$ cat src/rtl/sect233r1_pt_mul_stream_pkg.sv
// rtl/sect233r1_pt_mul_stream_pkg.sv - shared constants, state encoding and sizing helper
package sect233r1_pt_mul_stream_pkg;

  localparam int SECT233_M = 233;

  typedef enum logic [1:0] {
    ST_LOAD  = 2'd0,
    ST_START = 2'd1,
    ST_BUSY  = 2'd2,
    ST_OUT   = 2'd3
  } state_t;

  function automatic int nw_words(input int dw);
    return (SECT233_M + dw - 1) / dw;
  endfunction

endpackage

$ cat src/rtl/sect233r1_word_unpack.sv
// rtl/sect233r1_word_unpack.sv - result buffer, output word counter and last-word flag
module sect233r1_word_unpack
  import sect233r1_pt_mul_stream_pkg::*;
#(
  parameter int DW = 32
) (
  input  logic                 i_clk,
  input  logic                 i_rst_n,
  input  logic                 i_clr,
  input  logic                 i_load,
  input  logic [SECT233_M-1:0] i_x,
  input  logic [SECT233_M-1:0] i_y,
  input  logic                 i_active,
  input  logic                 i_adv,
  output logic [DW-1:0]        o_data,
  output logic                 o_last
);

  localparam int NW   = nw_words(DW);
  localparam int TW   = 2 * NW;
  localparam int CW   = $clog2(TW);
  localparam int PADW = NW * DW - SECT233_M;

  logic [TW*DW-1:0] r_buf;
  logic [CW-1:0]    r_cnt;
  logic             w_end;

  assign w_end = (r_cnt == CW'(TW - 1));

  // clr only rewinds the counter; the buffer contents are deliberately retained
  always_ff @(posedge i_clk or negedge i_rst_n) begin
    if (!i_rst_n) begin
      r_buf <= '0;
      r_cnt <= '0;
    end else if (i_clr) begin
      r_cnt <= '0;
    end else if (i_load) begin
      r_buf <= {{PADW{1'b0}}, i_y, {PADW{1'b0}}, i_x};
      r_cnt <= '0;
    end else if (i_active && i_adv) begin
      r_buf <= r_buf >> DW;
      r_cnt <= w_end ? '0 : r_cnt + 1'b1;
    end
  end

  assign o_data = r_buf[DW-1:0];
  assign o_last = i_active && w_end;

endmodule

$ cat src/rtl/sect233r1_pt_mul_stream.sv
// rtl/sect233r1_pt_mul_stream.sv - narrow stream front/back end for the sect233r1 point multiplier
module sect233r1_pt_mul_stream
  import sect233r1_pt_mul_stream_pkg::*;
#(
  parameter int DW = 32
) (
  input  logic                 i_clk,
  input  logic                 i_rst_n,
  input  logic                 i_clr,
  input  logic                 i_s_valid,
  output logic                 o_s_ready,
  input  logic [DW-1:0]        i_s_data,
  output logic                 o_m_valid,
  input  logic                 i_m_ready,
  output logic [DW-1:0]        o_m_data,
  output logic                 o_m_last,
  output logic                 o_busy,
  output logic                 o_core_clr,
  output logic                 o_core_start,
  output logic [SECT233_M-1:0] o_core_d,
  input  logic                 i_core_done,
  input  logic [SECT233_M-1:0] i_core_x,
  input  logic [SECT233_M-1:0] i_core_y
);

  localparam int NW = nw_words(DW);
  localparam int KW = $clog2(NW);

  state_t               r_state;
  state_t               w_state_nxt;
  logic [KW-1:0]        r_k;
  logic [SECT233_M-1:0] r_d;
  logic                 w_s_hs;
  logic                 w_k_end;
  logic                 w_load;
  logic                 w_last;

  assign w_s_hs  = (r_state == ST_LOAD) && i_s_valid;
  assign w_k_end = (r_k == KW'(NW - 1));
  assign w_load  = (r_state == ST_BUSY) && i_core_done && !i_clr;

  always_ff @(posedge i_clk or negedge i_rst_n) begin
    if (!i_rst_n) r_state <= ST_LOAD;
    else          r_state <= w_state_nxt;
  end

  always_comb begin
    w_state_nxt = r_state;
    case (r_state)
      ST_LOAD:  if (w_s_hs && w_k_end) w_state_nxt = ST_START;
      ST_START: w_state_nxt = ST_BUSY;
      ST_BUSY:  if (i_core_done) w_state_nxt = ST_OUT;
      ST_OUT:   if (i_m_ready && w_last) w_state_nxt = ST_LOAD;
      default:  w_state_nxt = ST_LOAD;
    endcase
    if (i_clr) w_state_nxt = ST_LOAD;
  end

  // Per-bit slice write; bits of the top word beyond the field width have no destination
  always_ff @(posedge i_clk or negedge i_rst_n) begin
    if (!i_rst_n) begin
      r_k <= '0;
      r_d <= '0;
    end else if (i_clr) begin
      r_k <= '0;
    end else if (w_s_hs) begin
      r_k <= w_k_end ? '0 : r_k + 1'b1;
      for (int i = 0; i < SECT233_M; i++) begin
        if (r_k == KW'(i / DW)) r_d[i] <= i_s_data[i % DW];
      end
    end
  end

  sect233r1_word_unpack #(.DW(DW)) u_unpack (
    .i_clk    (i_clk),
    .i_rst_n  (i_rst_n),
    .i_clr    (i_clr),
    .i_load   (w_load),
    .i_x      (i_core_x),
    .i_y      (i_core_y),
    .i_active (r_state == ST_OUT),
    .i_adv    (i_m_ready),
    .o_data   (o_m_data),
    .o_last   (w_last)
  );

  assign o_s_ready    = (r_state == ST_LOAD);
  assign o_m_valid    = (r_state == ST_OUT);
  assign o_m_last     = w_last;
  assign o_busy       = (r_state != ST_LOAD);
  assign o_core_clr   = i_clr;
  assign o_core_start = (r_state == ST_START);
  assign o_core_d     = r_d;

endmodule

$ cat config.mk
export PLATFORM = ihp-sg13g2
export DESIGN_NAME = sect233r1_pt_mul_stream
export DESIGN_NICKNAME = d
export VERILOG_FILES = /design/src/rtl/sect233r1_pt_mul_stream_pkg.sv /design/src/rtl/sect233r1_word_unpack.sv /design/src/rtl/sect233r1_pt_mul_stream.sv
export SDC_FILE = /design/constraint.sdc
export NUM_CORES = 1
export LEC_CHECK = 0
export ABC_AREA = 1
export BUFFER_PORTS_ARGS = -buffer_cell sg13g2_buf_2
export CAP_MARGIN = 20
export CORE_MARGIN = 20
export CORE_UTILIZATION = 45
export CTS_CLUSTER_SIZE = 8
export DETAILED_ROUTE_END_ITERATION = 8
export PLACE_DENSITY = 0.74
export SLEW_MARGIN = 20
export SYNTH_ARGS = -nofsm -noshare
export SYNTH_HDL_FRONTEND = slang
export SYNTH_SLANG_ARGS = --single-unit
$ cat constraint.sdc
create_clock -name i_clk -period 3.3 [get_ports i_clk]
set_clock_uncertainty 0.2 [all_clocks]
set_input_delay 0 -clock i_clk [delete_from_list [all_inputs] [get_ports i_clk]]
set_output_delay 0 -clock i_clk [all_outputs]
set_load 0.02 [all_outputs]
After elaboration in Yosys (flattened, before gate mapping). Index checks and enable logic that the tools add are counted.

Bits in registers: 754. Bits in latches: 0. RAM bits: 0. Bits in read-only memories: 0. Bits of input ports: 504. Output and inout bits: 271. Word-level logic and storage cells: 67. Memories: 0.

$add $sub $neg: 2. $mul: 0. Divide/modulo/power cells: 0. Order comparisons: 0. Equality and inequality tests: 14. Shifts and indexed selects: 0. Mux-type cells: 14. Bitwise gates (word level): 1. Reduce and logical (&&, ||, !) cells: 24.

Operators with widths (number): $mux W512 (2); $reduce_and A3 Y1 (9); $mux W4 (4); $eq A3 B3 Y1 const B (4); $mux W3 (3); $mux W2 (4); $pmux W2 S4 (1); $logic_and A1 B1 Y1 (7); $eq A3 B2 Y1 const B (2); $ne A3 B3 Y1 const B (2); $reduce_bool A2 Y1 (3); $add A4 B1 Y4 const B (1); $eq A2 B2 Y1 const B (2); $eq A4 B4 Y1 const B (1); $add A3 B1 Y3 const B (1); $eq A3 B1 Y1 const B (1); $logic_not A3 Y1 (1); $ne A3 B2 Y1 const B (1); $reduce_bool A3 Y1 (1); $eq A2 B1 Y1 const B (1); $logic_not A2 Y1 (1); $reduce_and A2 Y1 (1); $logic_not A1 Y1 (1); $not A1 Y1 (1).

Logic depth before layout (Yosys ltp). Gate-level depths: netlist (run 1).

Depth in word-level cells: 6. Depth in mapped cells: 13. Depth with buffers taken out: 7.

Hierarchy. From an unflattened synthesis (run 1), not the netlist that was laid out.

Cells, all modules: 4019. Area total of the unflattened synthesis: 64540.0 µm².

By module, submodules not included: sect233r1_word_unpack (instances 1, cells an instance 2913, area each 45719.3 µm², seq. area each 24151.5 µm²); sect233r1_pt_mul_stream (instances 1, cells an instance 1106, area each 18820.8 µm², seq. area each 11659.3 µm²).

Worst setup path after synthesis (run 1). No wires, ideal clock.

Path type: reg2reg. Start: register r_state[1]. End: register u_unpack.r_buf[432]. Setup time: 0.121 ns. Arrival time: 0.959 ns. Required time: 2.979 ns. Slack: 2.020 ns. Cell stages (with the launch flop): 14. Path buffers: 6. Clock period less this slack: 1.280 ns. Cells stage by stage: dfrbpq_1 buf_8 nand2_1 inv_1 nand2_1 buf_2 nand2_2 buf_8 inv_4 buf_16 buf_8 buf_8 nand2_1 nand2_1.

Word-level cells in the longest chain between the ends: 5. Elaborated cells between the ends (all ways): 8. Those cells by class: eq/ne: 2; mux: 1; reduce/logical: 5.

RTL lines: start: declaration (line sect233r1_pt_mul_stream.sv:29) `state_t r_state;`; start signal: assignment (line sect233r1_pt_mul_stream.sv:44) `else r_state <= w_state_nxt;`; $eq A2 B2 Y1 (line sect233r1_pt_mul_stream.sv:40) `assign w_load = (r_state == ST_BUSY) && i_core_done && !i_clr;`; $logic_and A1 B1 Y1 (2 in a row) (line sect233r1_pt_mul_stream.sv:40); $reduce_bool A2 Y1 (no line); $reduce_and A2 Y1 (no line); end signal: assignment (line sect233r1_word_unpack.sv:38) `r_buf <= {{PADW{1'b0}}, i_y, {PADW{1'b0}}, i_x};`; end signal: assignment (line sect233r1_word_unpack.sv:41) `r_buf <= r_buf >> DW;`; end: declaration (line sect233r1_word_unpack.sv:24) `logic [TW*DW-1:0] r_buf;`.

Parallel ways exist; a longest one is shown, timed or not. A chain may end at the register's enable or synchronous reset.

Worst setup path after layout (run 1).
Start: register r_state[0]. End: register u_unpack.r_buf[153].

Same word-level chain as after synthesis.

==> results of run 1 <==
-- cell families (layout without fill, tap and decap cells) --
family / Yosys count / count (layout) / share of synthesized area
flops: 731 / 731 / 0.565
simple gates: 2023 / 2023 / 0.235
other cells: 0 / 2 / 0
compound gates: 694 / 694 / 0.0993
buf+inv: 718 / 2408 / 0.101
xor+xnor: 1 / 1 / 0.000229
-- worst max-delay path, stage by stage, from the launching register on --
cell	delay (ps)
dfrbpq_1	260
nor2_1	80
nand2_1	190
buf_1	220
buf_1	220
buf_1	180
buf_1	150
buf_1	150
buf_1	170
buf_1	200
buf_1	190
nand2_1	90
o21ai_1	60
nand2_1	80
nand2_1	40
-- power groups by stage --
stage,sequential (mW),combinational [mW],clock (mW)
after floorplan,15.4,1.12,0
after global placement,15.0,3.27,0
after detailed placement,15.0,3.36,0
after CTS,14.9,3.80,7.62
after global routing,15.1,4.19,7.95
final,15.0,3.91,7.64
-- layer usage --
layer	share of wire	up-vias
Metal1	-	16800
Metal2	0.49	17100
Metal3	0.41	2133
Metal4	0.096	62
Metal5	0.0035	-
-- through the flow --
step           hold slack (ps)   util  std cells  cell area, µm²
3_5_place_dp             -30.1  0.504       5144           70000
4_1_cts                  0.415  0.612       5857           84900
3_3_place_gp             -32.2  0.504       5144           70000
2_1_floorplan             -109      -       4167           63400
6_report                  64.8  0.612       5859           84900
5_1_grt                   10.8  0.612       5859           84900
-- synth_stat cells --
master and count:
a22oi_1 1, nor2_1 34, dfrbpq_1 731, nand2_2 3, buf_4 118, inv_4 1
nor2b_1 37, a21oi_1 56, inv_2 1, nor2b_2 1, buf_1 45, nand2_1 1860
buf_16 4, nor3_1 4, buf_2 78, nand4_1 1, o21ai_1 637, xor2_1 1
buf_8 48, inv_1 423, nand3_1 83
-- placed cells by master, fill, tap and decap left out, drive strengths merged --
cell and n:
nor2b 38, dfrbpq 731, dlygate4sd3 598, a22oi 1, xor2 1, a21oi 56
buf 1383, antennanp 2, inv 427, nand4 1, o21ai 637, nor2 34
nor3 4, nand2 1863, nand3 83
-- worst max-delay path by stage --
stage                    start                  end  cells after the start
floorplan           r_state[1]  u_unpack.r_buf[432]                     13
global placement    r_state[0]  u_unpack.r_buf[151]                     14
detailed placement  r_state[0]  u_unpack.r_buf[151]                     14
CTS                 r_state[0]  u_unpack.r_buf[151]                     14
global route        r_state[0]  u_unpack.r_buf[153]                     14
finish              r_state[0]  u_unpack.r_buf[153]                     14
-- flip-flops by register name (all words and copies together), names as in the netlist --
register        cells
u_unpack.r_buf    489
o_core_d          233
u_unpack.r_cnt      4
r_k                 3
r_state             2
-- layout make-up --
type | instances | share of cell area
Timing Repair Buffer | 1868 | 0.240
Sequential cell | 731 | 0.422
Clock buffer | 113 | 0.0603
Multi-Input combinational cell | 2718 | 0.250
Antenna cell | 2 | 0.000128
Inverter | 425 | 0.0273
Clock inverter | 2 | 0.000192
==> results.md, run 1 <==
Run status:
- The flow ran to the end, but the final reports show violations.
- The checks that failed: max-fanout violations.

Route:
- The count of nets left with antenna violations once routing finished came out at 0.
- The sum of Metal3 wire segment lengths after detailed routing is 80.5 mm.
- The number of iterations in the first detailed-routing pass is 5.
- The wire length reported by the detailed router is 197 mm.
- For this run, design rule violations remaining after detail routing come to 0.
- After detailed routing, the average wire length per cell comes to 33.7 µm.
- The per-cell via count in the routed design is 6.16.
- The final route contains 36,100 vias.
- The routed length on Metal4 is 19.0 mm.
- In this run, the number of DRC markers left after iteration 0 of detailed routing was 3,072.
- In the final routing, the length of wire on Metal2 measures 97.2 mm.

Pwr:
- For this design the ratio of total power to cell area is 312 nW/µm².
- The power after layout is 26.5 mW.
- The power spent charging and discharging nets is 5.59 mW.
- The switching part of the total is 0.211.
- The internal portion of the total power is 20.9 mW.
- The worst IR drop on VDD is ~0.023 V.
- The share of total power dissipated in sequential elements is 0.564.
- The leakage power figure is 4130 nW.
- The share of total power dissipated in combinational logic is 0.147.
- The share of power burned in the clock network is 0.288.

Global route:
- The Metal3 track utilization from global routing is 0.208.
- The number of antenna violations at the first check in global routing was 3.
- The global route total overflow is 0.
- For this run, the total global-route usage over all layers was measured as 0.144.
- The global-route wire length before repair is 282 mm.
- The via count of the first global-routing pass is 34,900.
- The routing layer with the top usage in global route is Metal2.
- In the global route stage, Metal4 resource usage came out at 0.0220.
- Entering global routing, the biggest net connects 17 pins.
- The global routing Metal2 resource utilization is 0.360.

Cells and area:
- The multi-input combinational cells in the finished layout cover a total of 21,200 µm².
- Relative to the synthesized area, the layout overhead comes to 33.9%.
- The number of nets at the end of the flow is 6,357.
- The number of fillers in the final layout is 6,583.
- The share of cells above drive strength 1 is 0.154.
- The area occupied by registers is ~36,000 µm².

Clock network:
- The number of hold buffers added after cts is approximately 600.
- Clock-pin slew was measured on the worst setup and hold paths at about 30 ps.
- The quantity of gates resized following cts is 0.
- The number of clock buffers added by TritonCTS is 109.
- The post-CTS setup buffer count is 0.
- The longest clock path from root to sink contains 3 buffers.
- The clock sink total is 731.
- The root buffer cell chosen for the clock tree is buf_16.
- TritonCTS built the clock tree.
- The clock insertion delay at the later pin of the skew report is 350 ps.
- In this run the number of H-tree levels came out at 4.

Timing:
- Based on the critical path, the design can be clocked at up to 381 MHz.
- The shortest period the worst path allows is 2630 ps.
- Setup repair after global routing left no endpoint under its margin.
- The count of endpoints failing hold in the final timing report is 0.
- Once routing completed, OpenROAD measured the worst setup slack at 674 ps.
- The total of endpoints with negative setup slack in the final report is 0.
- The worst pin sits at a relative slew slack of 0.613.
- Of the available clock period, the critical path in the final layout requires 0.796.
- The final count of pins violating max slew is 0.
- In the final timing run, aggregate negative setup slack is 0 ps.
- For the pin with the worst max-slew slack, the measured transition is just under 1000 ps.
- The max-fanout violation count came to 1.

Floorplanning:
- The floorplan step defined a core boundary enclosing between 100,000 and 150,000 µm².
- The number of well taps is 0.
- The die area is about 170,000 µm².
- The initial core utilization is 0.457.
- In this run the core area contains between 90 and 100 standard-cell rows.
- The I/O pin total is approximately 780.
- The overall die height is 415 µm.
- The overall die width is 415 µm.

Critical path:
- The critical path is of the flip-flop to flip-flop type.
- For the worst setup path, the data required time is about 3300 ps.
- For the worst flop-to-flop path, the logic depth is 14.
- The launching element type of the critical path is a flip-flop.
- The worst-path maximum fanout is 8.
- The worst setup path is captured at a flip-flop.
- The critical register-to-register path endpoint is u_unpack.r_buf[153].
- The register-to-register setup slack is 670 ps.
- The worst register-to-register path begins at r_state[0].
- Data on the critical path arrives at its endpoint at about 2700 ps.

Synthesis:
- The cell area that synthesis handed to floorplanning was 63,400 µm².
- After synthesis, the mean cell area works out to 15.2 µm².
- The count of mapped cells out of synthesis is 4,167.
- The cell type with the highest aggregate area in the netlist is dfrbpq_1.
- The share of the synthesized area in the top cell type is 0.565.
- Of the synthesized area, sequential elements account for 0.565.
- The distinct cell type count of the synthesized netlist is 21.
- The net count after synthesis is 4,671.
- For this run, the number of Yosys warnings is 1.
- The register bit count reported by yosys is 731.
- By area the synthesized netlist is led by dfrbpq_1 56%, nand2_1 21%, o21ai_1 9.1%.

Hold path:
- The worst min-delay path startpoint is i_core_x[207].
- The path class of the lowest-slack min-delay path is primary input to flip-flop.
- Along the worst hold path, the cell count comes to 4.
- The worst hold path terminates at u_unpack.r_buf[207].

Placement:
- The count of buffers added on input and output ports is 774.
- Summed over all nets, the half-perimeter wirelength after detailed placement is 133 mm.
- The worst slack at placement is 757 ps.
- The weighted congestion reported at the end of routability-driven placement is 0.609.

Run:
- Across the run, the number of max-cap violations was 0.
No activity file was read; power rests on OpenSTA's default activity.
==> inputs of run 2 (changes only) <==
- ABC_AREA: 1 -> 0
- PLACE_DENSITY: 0.74 -> 0.77
- clock period: 3.3 -> 2.1 ns (I/O delays scaled with it)
==> run 2 against run 1 <==
Net effect:
- the run still ends with max-fanout violations unresolved
- combinational power increased by 48%
- final cell count is 27% lower
- clock power rose by 61%
- maximum frequency increased by 36%
- largest power group unchanged
- highest routed layer unchanged
- clock-buffer cell count up 1
- sequential cell count stayed put
- non-clock buffer count rose by 177
- sequential power rose by 55%
- worst hold slack got worse by 33 ps
- worst setup slack got worse by 510 ps
- largest cell class unchanged
==> results.md, run 2 <==
Timing:
- The final count of pins violating max slew is 0.
- The worst relative slew slack is 0.726.
- The transition time at the pin with the least slew margin is 688 ps.
- The ratio of final minimum period to clock period is 0.922.
- The count of endpoints failing hold in the final timing report is 0.
- After layout, the worst setup slack is 164 ps.
- Setup total negative slack on the finished layout was measured at 0 ps.
- Setup violations remaining at the end of the flow were counted as 0.
- The tightest hold path in the finished design has a slack of 31.4 ps.
- Setup repair after global routing left no endpoint under its margin.
- Based on the critical path, the design can be clocked at up to 517 MHz.
- The max-fanout violation count was 1.
- The shortest period the worst path allows is 1940 ps.

Placement:
- Including well taps, the total number of placed cells is approximately 3,300.
- The worst slack at placement is 126 ps.
- The weighted congestion reported at the end of routability-driven placement is 0.644.
- The number of input and output port buffers inserted is 774.
- After legalization and detailed placement, the total HPWL measured about 110 mm.
- The cell area after placement is approximately 67,000 µm².

Critical path:
- Together, buffers and inverters on the worst path number 4.
- The launching element type of the critical path is a flip-flop.
- The nature of the critical path endpoint is a flip-flop.
- For the worst setup path, the data arrival time is 1960 ps.
- For this run, the slowest stage of the critical path takes 240 ps.
- The critical path's most frequent cell is buf_1.
- Of all nets on the critical path, the largest fanout is 7.
- The top cell family by delay on the critical path is buffers and inverters.
- The required time of the critical path is 2120 ps.
- The critical path in this run is classified as flip-flop to flip-flop.
- Walking the worst path, the cells encountered are buf_1, and3_1, nand2b_2, buf_4, buf_1, buf_1, mux2_1, mux2_1.
- On the critical path, the stage with the largest delay is an instance of buf_1.

Synthesis:
- After synthesis the cells add up to 59,500 µm².
- A synthesized cell averages 25.2 µm².
- In the synthesized netlist, the number of instances is 2,359.
- The net count after synthesis is 2,863.
- The synthesized design spends more area on one cell type than any other, namely dfrbpq_1.
- Yosys attributes the largest share of cell area to dfrbpq_1 60%, mux2_1 29%, o21ai_1 1.4%.
- Of the post-synthesis cell area, the dominant cell type holds 0.602.
- The count of synthesis-stage warnings from yosys is 1.
- The most common cell in the synthesized netlist is mux2_1.
- By count the netlist is led by 965 x mux2_1, 731 x dfrbpq_1, 137 x inv_1.
- In the synthesized netlist the dominant register cell turns out to be dfrbpq_1.
- The portion of the post-synthesis area used by sequential elements is 0.602.
- The distinct cell type count of the synthesized netlist is 26.
- The synthesized design contains 731 register bits.

Pwr:
- Across the VDD grid, the largest voltage drop is between 0.01 and 0.015 V.
- The analysis attributes to cell leakage a power of ~3800 nW.
- In this run the power density over the cells is around 480 nW/µm².
- The power after layout is slightly above 40 mW.

Clock network:
- The H-tree was split into 4 levels.
- TritonCTS built the clock tree.
- The clock sink total is 731.
- The clock insertion delay at the later pin of the skew report is 360 ps.
- The worst-case clock buffer depth is 3.
- Post-CTS timing repair inserted 0 buffers for setup.
- The number of buffers created by CTS is 109.
- The tree is rooted in a buf_16.
- The register clock-pin slew on the reported worst setup and hold paths is 30 ps.

Global route:
- The global-route wire length before repair is approximately 240 mm.
- The via count of the first global-routing pass came to around 27,000.
- The all-layer global routing usage is 0.134.
- Entering global routing, the biggest net connects 17 pins.
- The number of antenna violations at the first check in global routing was 2.
- The global route total overflow is 0.

Floorplanning:
- The number of well taps is 0.
- The overall die height is 404 µm.
- The die area is 163,000 µm².
- The number of standard-cell rows in the floorplan is 95.
- The total area inside the core boundary comes to ~130,000 µm².
- 775 I/O pins were placed.
- The initial utilization of the core area, before any placement, comes to 0.456.
- The overall die width is 404 µm.

Run status:
- The final reports fail on max-fanout violations.
- The run finished, with violations left.

Cells and area:
- The largest register by flop count is u_unpack.r_buf.
- In the final layout, the share of cells above drive strength 1 is 0.226.
- Leaving out fill and tap cells, the most frequent cell in the layout is mux2_1.
- The post-route core utilization is 0.666.
- The register with the most flip-flops in the layout has 489 of them.
- The number of fillers in the final layout is 5,029.
- In the layout the commonest cells are 965 x mux2_1, 899 x dlygate4sd3_1, 826 x buf_2.
- The number of nets at the end of the flow is ~4,800.
- The final cell area excluding filler cells is 86,900 µm².
- From synthesis to final layout, the design area changed by 46.1%.
- The count of placed standard cells in the final layout, fillers left out is 4,293.

Route:
- The average detailed-routed wire length per instance is 45.2 µm.
- The number of iterations in the first detailed-routing pass is 5.
- The number of DRC markers after the initial detailed-route iteration is 2,463.
- The count of nets left with antenna violations after detail routing is 0.
- After detailed routing, the total wire length is 194 mm.
- The total via count in the routed design is 28,800.
- Using the TritonRoute via totals, the vias-per-cell ratio works out to 6.71.
- The DRC violations left is 0.

Hold path:
- The path class of the tightest hold or removal check is primary input to flip-flop.

Run:
- Max-cap violations in this run came to 0.
## run 2: cell families after synthesis
group           Yosys count  synth area share
buf+inv                 364            0.0551
compound gates          162            0.0288
simple gates            130            0.0177
mux                     965             0.294
flops                   731             0.602
xor+xnor                  7           0.00171
## run 2: worst paths after layout
check	startpoint	end	slack [ps]	cells past startpoint
max in group asynchronous	i_rst_n	u_unpack.r_buf[22]	720	6
worst min-delay path	i_core_y[29]	u_unpack.r_buf[285]	30	3
min in group asynchronous	i_rst_n	u_unpack.r_buf[463]	290	3
worst min register to register	u_unpack.r_buf[286]	u_unpack.r_buf[254]	90	2
worst max register to register	r_state[0]	u_unpack.r_buf[406]	160	8
worst max-delay path	r_state[0]	u_unpack.r_buf[406]	160	8
## run 2: layout make-up
| class | instances | area, µm² | area share |
|---|---|---|---|
| inverters | 137 | 746 | 0.00858 |
| multi-input cells | 1264 | 20400 | 0.235 |
| diodes | 2 | 10.9 | 0.000125 |
| repair buffers | 2045 | 24800 | 0.285 |
| flip-flops and latches | 731 | 35800 | 0.412 |
| clock buffers | 114 | 5170 | 0.0595 |
## run 2: timing repair
| action | in CTS | in global routing |
|---|---|---|
| endpoints found under the hold margin | 721 | 330 |
| gates resized for setup | 0 | 1 |
| setup endpoints to repair | 0 | 6 |
| hold buffers | 679 | 220 |
## run 2: worst reg2reg max path: stages (launching register included)
cell      delay (ps)
dfrbpq_1         220
buf_1            120
and3_1           190
nand2b_2         160
buf_4            130
buf_1            160
buf_1            240
mux2_1           200
mux2_1           180
## run 2: report_power, final
group	internal [mW]	switching, mW	total, mW
Clock	7.88	4.39	12.3
Combinational	3.25	2.54	5.79
Sequential	22.1	1.12	23.2
Total	33.2	8.06	41.3
## run 2: routing by layer
| layer | track usage | vias up | wire, µm |
|---|---|---|---|
| Metal1 | - | 12700 | - |
| Metal2 | 0.346 | 14400 | 104000 |
| Metal3 | 0.191 | 1681 | 72400 |
| Metal4 | 0.0158 | 26 | 17700 |
| Metal5 | 0 | - | 177 |
==> inputs of run 3 (changes only) <==
- CORE_ASPECT_RATIO: unset -> 1.25
- SLEW_MARGIN: 20 -> unset
- SYNTH_HIERARCHICAL: unset -> 1
==> run 3 against run 2 <==
Net effect:
- the run still ends with max-fanout violations unresolved
- first-iteration DRC count is 6.1% lower
- total power down 10%
- worst hold slack better by 49 ps
==> results.md, run 3 <==
Route:
- The wire length reported by the detailed router is 184 mm.
- Dividing the detail-routed wire length by the instance count gives ~44 µm.
- The per-cell via count in the routed design is 6.65.
- The total via count in the routed design is 27,800.
- The first detailed-routing pass took 5 iterations.
- For this run, design rule violations remaining after detail routing come to 0.
- The number of DRC markers after the initial detailed-route iteration is 2,313.
- The count of nets left with antenna violations after detail routing is 0.

Timing:
- The count of endpoints failing hold in the final timing report is 0.
- The max-fanout violation count is 1.
- Of the available clock period, the critical path in the final layout requires 0.993.
- The final count of pins violating max slew is 0.
- The transition time at the pin with the least slew margin is 352 ps.
- The total of endpoints with negative setup slack in the final report is 0.
- Final hold analysis gives a worst-case slack of 80.0 ps.
- Setup repair after global routing left no endpoint under its margin.
- The worst path in the final design needs a cycle of between 2000 and 2500 ps, including I/O delays and setup.
- The achievable clock frequency is 480 MHz.
- The worst relative slew slack is 0.860.
- For the final routed database, the setup TNS stands at 0 ps.
- The final critical-path setup slack is 15.7 ps.

Run:
- Max-cap violations in this run came to 0.

Critical path:
- The worst reg2reg path depth is 9.
- The beginning of the critical path is r_state[1].
- In this run the critical register-to-register path is launched from r_state[1].
- The type of the worst setup path is flip-flop to flip-flop.
- The register-to-register setup slack is 20 ps.
- The most critical setup path has its endpoint at u_unpack/r_buf[84].
- The required time of the critical path is 2140 ps.
- The critical register-to-register path endpoint is u_unpack/r_buf[84].
- The worst setup path is captured at a flip-flop.
- Along the worst path, the maximum fanout reaches 8.
- STA puts the critical path data arrival time at 2130 ps.
- The launching element type of the critical path is a flip-flop.

Synthesis:
- By area the synthesized netlist is led by dfrbpq_1 58%, mux2_1 31%, buf_16 3.6%.
- The net count after synthesis is 2,836.
- Each instance of the synthesized netlist takes up on average 26.5 µm².
- The top flip-flop cell by instance count after synthesis is dfrbpq_1.
- The total standard cell area after synthesis is roughly 60,000 µm².
- The cell count after synthesis came out at 2,332.
- In the post-synthesis netlist, the cell with the most instances is mux2_1.
- The portion of the post-synthesis area used by sequential elements is 0.580.
- In this run, synthesis produced a sequential element count of about 730.
- The share of synthesized area in the top cell type comes to 0.580.
- By count the netlist is led by 1,047 x mux2_1, 731 x dfrbpq_1, 113 x o21ai_1.
- The distinct cell type count of the synthesized netlist is 31.
- The synthesized design spends more area on one cell type than any other, namely dfrbpq_1.
- The count of synthesis-stage warnings from yosys is 4.

Clock network:
- TritonCTS built the clock tree.
- TritonCTS created 109 clock buffers.
- The clock passes through at most 3 buffers.
- The clock root buffer is buf_16.
- Clock tree synthesis found a total of 731 sinks.
- The register clock-pin slew on the reported worst setup and hold paths is 30 ps.
- The H-tree was split into 4 levels.
- The later pin in the worst-skew pair is clocked with a latency of approximately 350 ps.

Global route:
- For this run the aggregate overflow at the end of global routing stands at 0.
- Across every metal layer, demand over resource in global routing totals 0.129.
- The maximum number of pins on one net before global-route repair is 17.
- The number of antenna violations at the first check in global routing was 1.
- The global-route wire length before repair is between 200 and 250 mm.
- The via count of the first global-routing pass is about 27,000.

Pwr:
- The cell area power density is ~430 nW/µm².
- In this run the static leakage power is 4040 nW.
- VDD sags by at most 0.00568 V.

Floorplanning:
- The floorplan step defined a core boundary enclosing 135,000 µm².
- From left edge to right edge, the die measures roughly 370 µm.
- The number of standard-cell rows in the floorplan is ~110.
- The number of well taps is 0.
- The die area is 169,000 µm².
- The overall die height is 454 µm.
- The initial utilization of the core area, before any placement, comes to 0.457.
- 775 I/O pins were placed.

Cells and area:
- The number of flip-flops in the largest register is 489.
- The number of fillers in the final layout is 5,434.
- In the layout the commonest cells are 1,047 x mux2_1, 825 x buf_2, 781 x dlygate4sd3_1.
- The largest register by flop count is u_unpack/r_buf.
- The number of nets at the end of the flow is 4,676.
- The number of antenna diodes in the final layout is 0.
- The share of cells above drive strength 1 is 0.234.
- The post-route core utilization is 0.636.
- The area overhead of the layout relative to synthesis is 39.1%.
- The finished cells cover 85,800 µm².
- The most common cell after layout, fill and taps aside is mux2_1.

Run status:
- The final reports fail on max-fanout violations.
- The flow ran to the end, but the final reports show violations.

Placement:
- The placed instances occupy a cell area of 67,900 µm².
- The worst slack at placement is just over 100 ps.
- The HPWL after detailed placement is between 100 and 150 mm.
- The number of input and output port buffers inserted is 774.
- The weighted congestion reported at the end of routability-driven placement is 0.635.

Hold path:
- The path class of the lowest-slack min-delay path is flip-flop to flip-flop.
[run 3: changes by cell type after synthesis, sizes merged, moves of 5 or more]
cell / delta
mux2: +82
inv: -77
a22oi: -36
nor2: -34
a221oi: -33
nand2: +28
nand3: +24
o21ai: +21
buf: -7
nor4: +6
nor3: -5
[run 3: worst min path at each step]
| stage | depth (start not counted) | end | slack [ps] | startpoint |
|---|---|---|---|---|
| 3_5_place_dp | 3 | u_unpack/r_buf[468] | -40 | i_core_y[212] |
| 5_1_grt | 5 | u_unpack/r_buf[223] | -30 | i_core_x[223] |
| 4_1_cts | 4 | u_unpack/r_buf[401] | 1 | i_core_y[145] |
| 2_1_floorplan | 1 | o_core_clr | -110 | i_clr |
| 6_report | 2 | u_unpack/r_buf[254] | 80 | u_unpack/r_buf[286] |
| 3_3_place_gp | 3 | u_unpack/r_buf[462] | -40 | i_core_y[206] |
[run 3: logic make-up (layout without fill, tap and decap cells)]
| family | count (synthesis) | in the layout | share of synthesized area |
|---|---|---|---|
| simple gates | 153 | 153 | 0.0213 |
| flops | 731 | 731 | 0.580 |
| xor+xnor | 3 | 3 | 0.000706 |
| mux | 1047 | 1047 | 0.308 |
| compound gates | 118 | 118 | 0.0175 |
| buf+inv | 280 | 2123 | 0.0725 |
[run 3: stage by stage]
stage          power [mW]  instances
2_1_floorplan        22.2       2332
3_3_place_gp         23.8       3276
3_5_place_dp         23.9       3279
4_1_cts              36.5       4033
5_1_grt              37.8       4175
6_report             37.1       4175
[run 3: final cells by class]
type	instances	area, µm²	share of cell area
Multi-Input combinational cell	1321	21400	0.250
Sequential cell	731	35800	0.417
Clock buffer	114	5170	0.0602
Inverter	60	327	0.00380
Timing Repair Buffer	1949	23100	0.269
[run 3: per-layer routing]
metal / vias to the layer above / routed length (µm) / share of wire / GRT usage
Metal3: 1555 / 69400 / 0.38 / 0.179
Metal2: 13700 / 97700 / 0.53 / 0.334
Metal1: 12500 / - / - / -
Metal4: 18 / 16800 / 0.091 / 0.0172
Metal5: - / 113 / 0.00061 / 0
[run 3: report_power, final]
| part | internal [mW] | total (mW) | switching (mW) |
|---|---|---|---|
| registers | 20.4 | 20.9 | 0.555 |
| logic | 2.16 | 3.96 | 1.80 |
| clock network | 7.88 | 12.1 | 4.26 |
| total | 30.4 | 37.1 | 6.62 |
[run 3: worst max-delay path: stages (launching register included)]
cell and delay [ps]:
dfrbpq_1 210, inv_1 50, nor4_1 260, buf_4 210, buf_8 90, buf_8 80
buf_2 170, mux2_1 210, mux2_1 120, dlygate4sd3_1 390
[run 3: what timing repair did]
action | 4_1_cts | 5_1_grt
hold buffers | 640 | 141
setup buffers | 0 | 1
endpoints found under the hold margin | 748 | 141
gates resized for setup | 0 | 3
endpoints found under the setup margin | 0 | 27
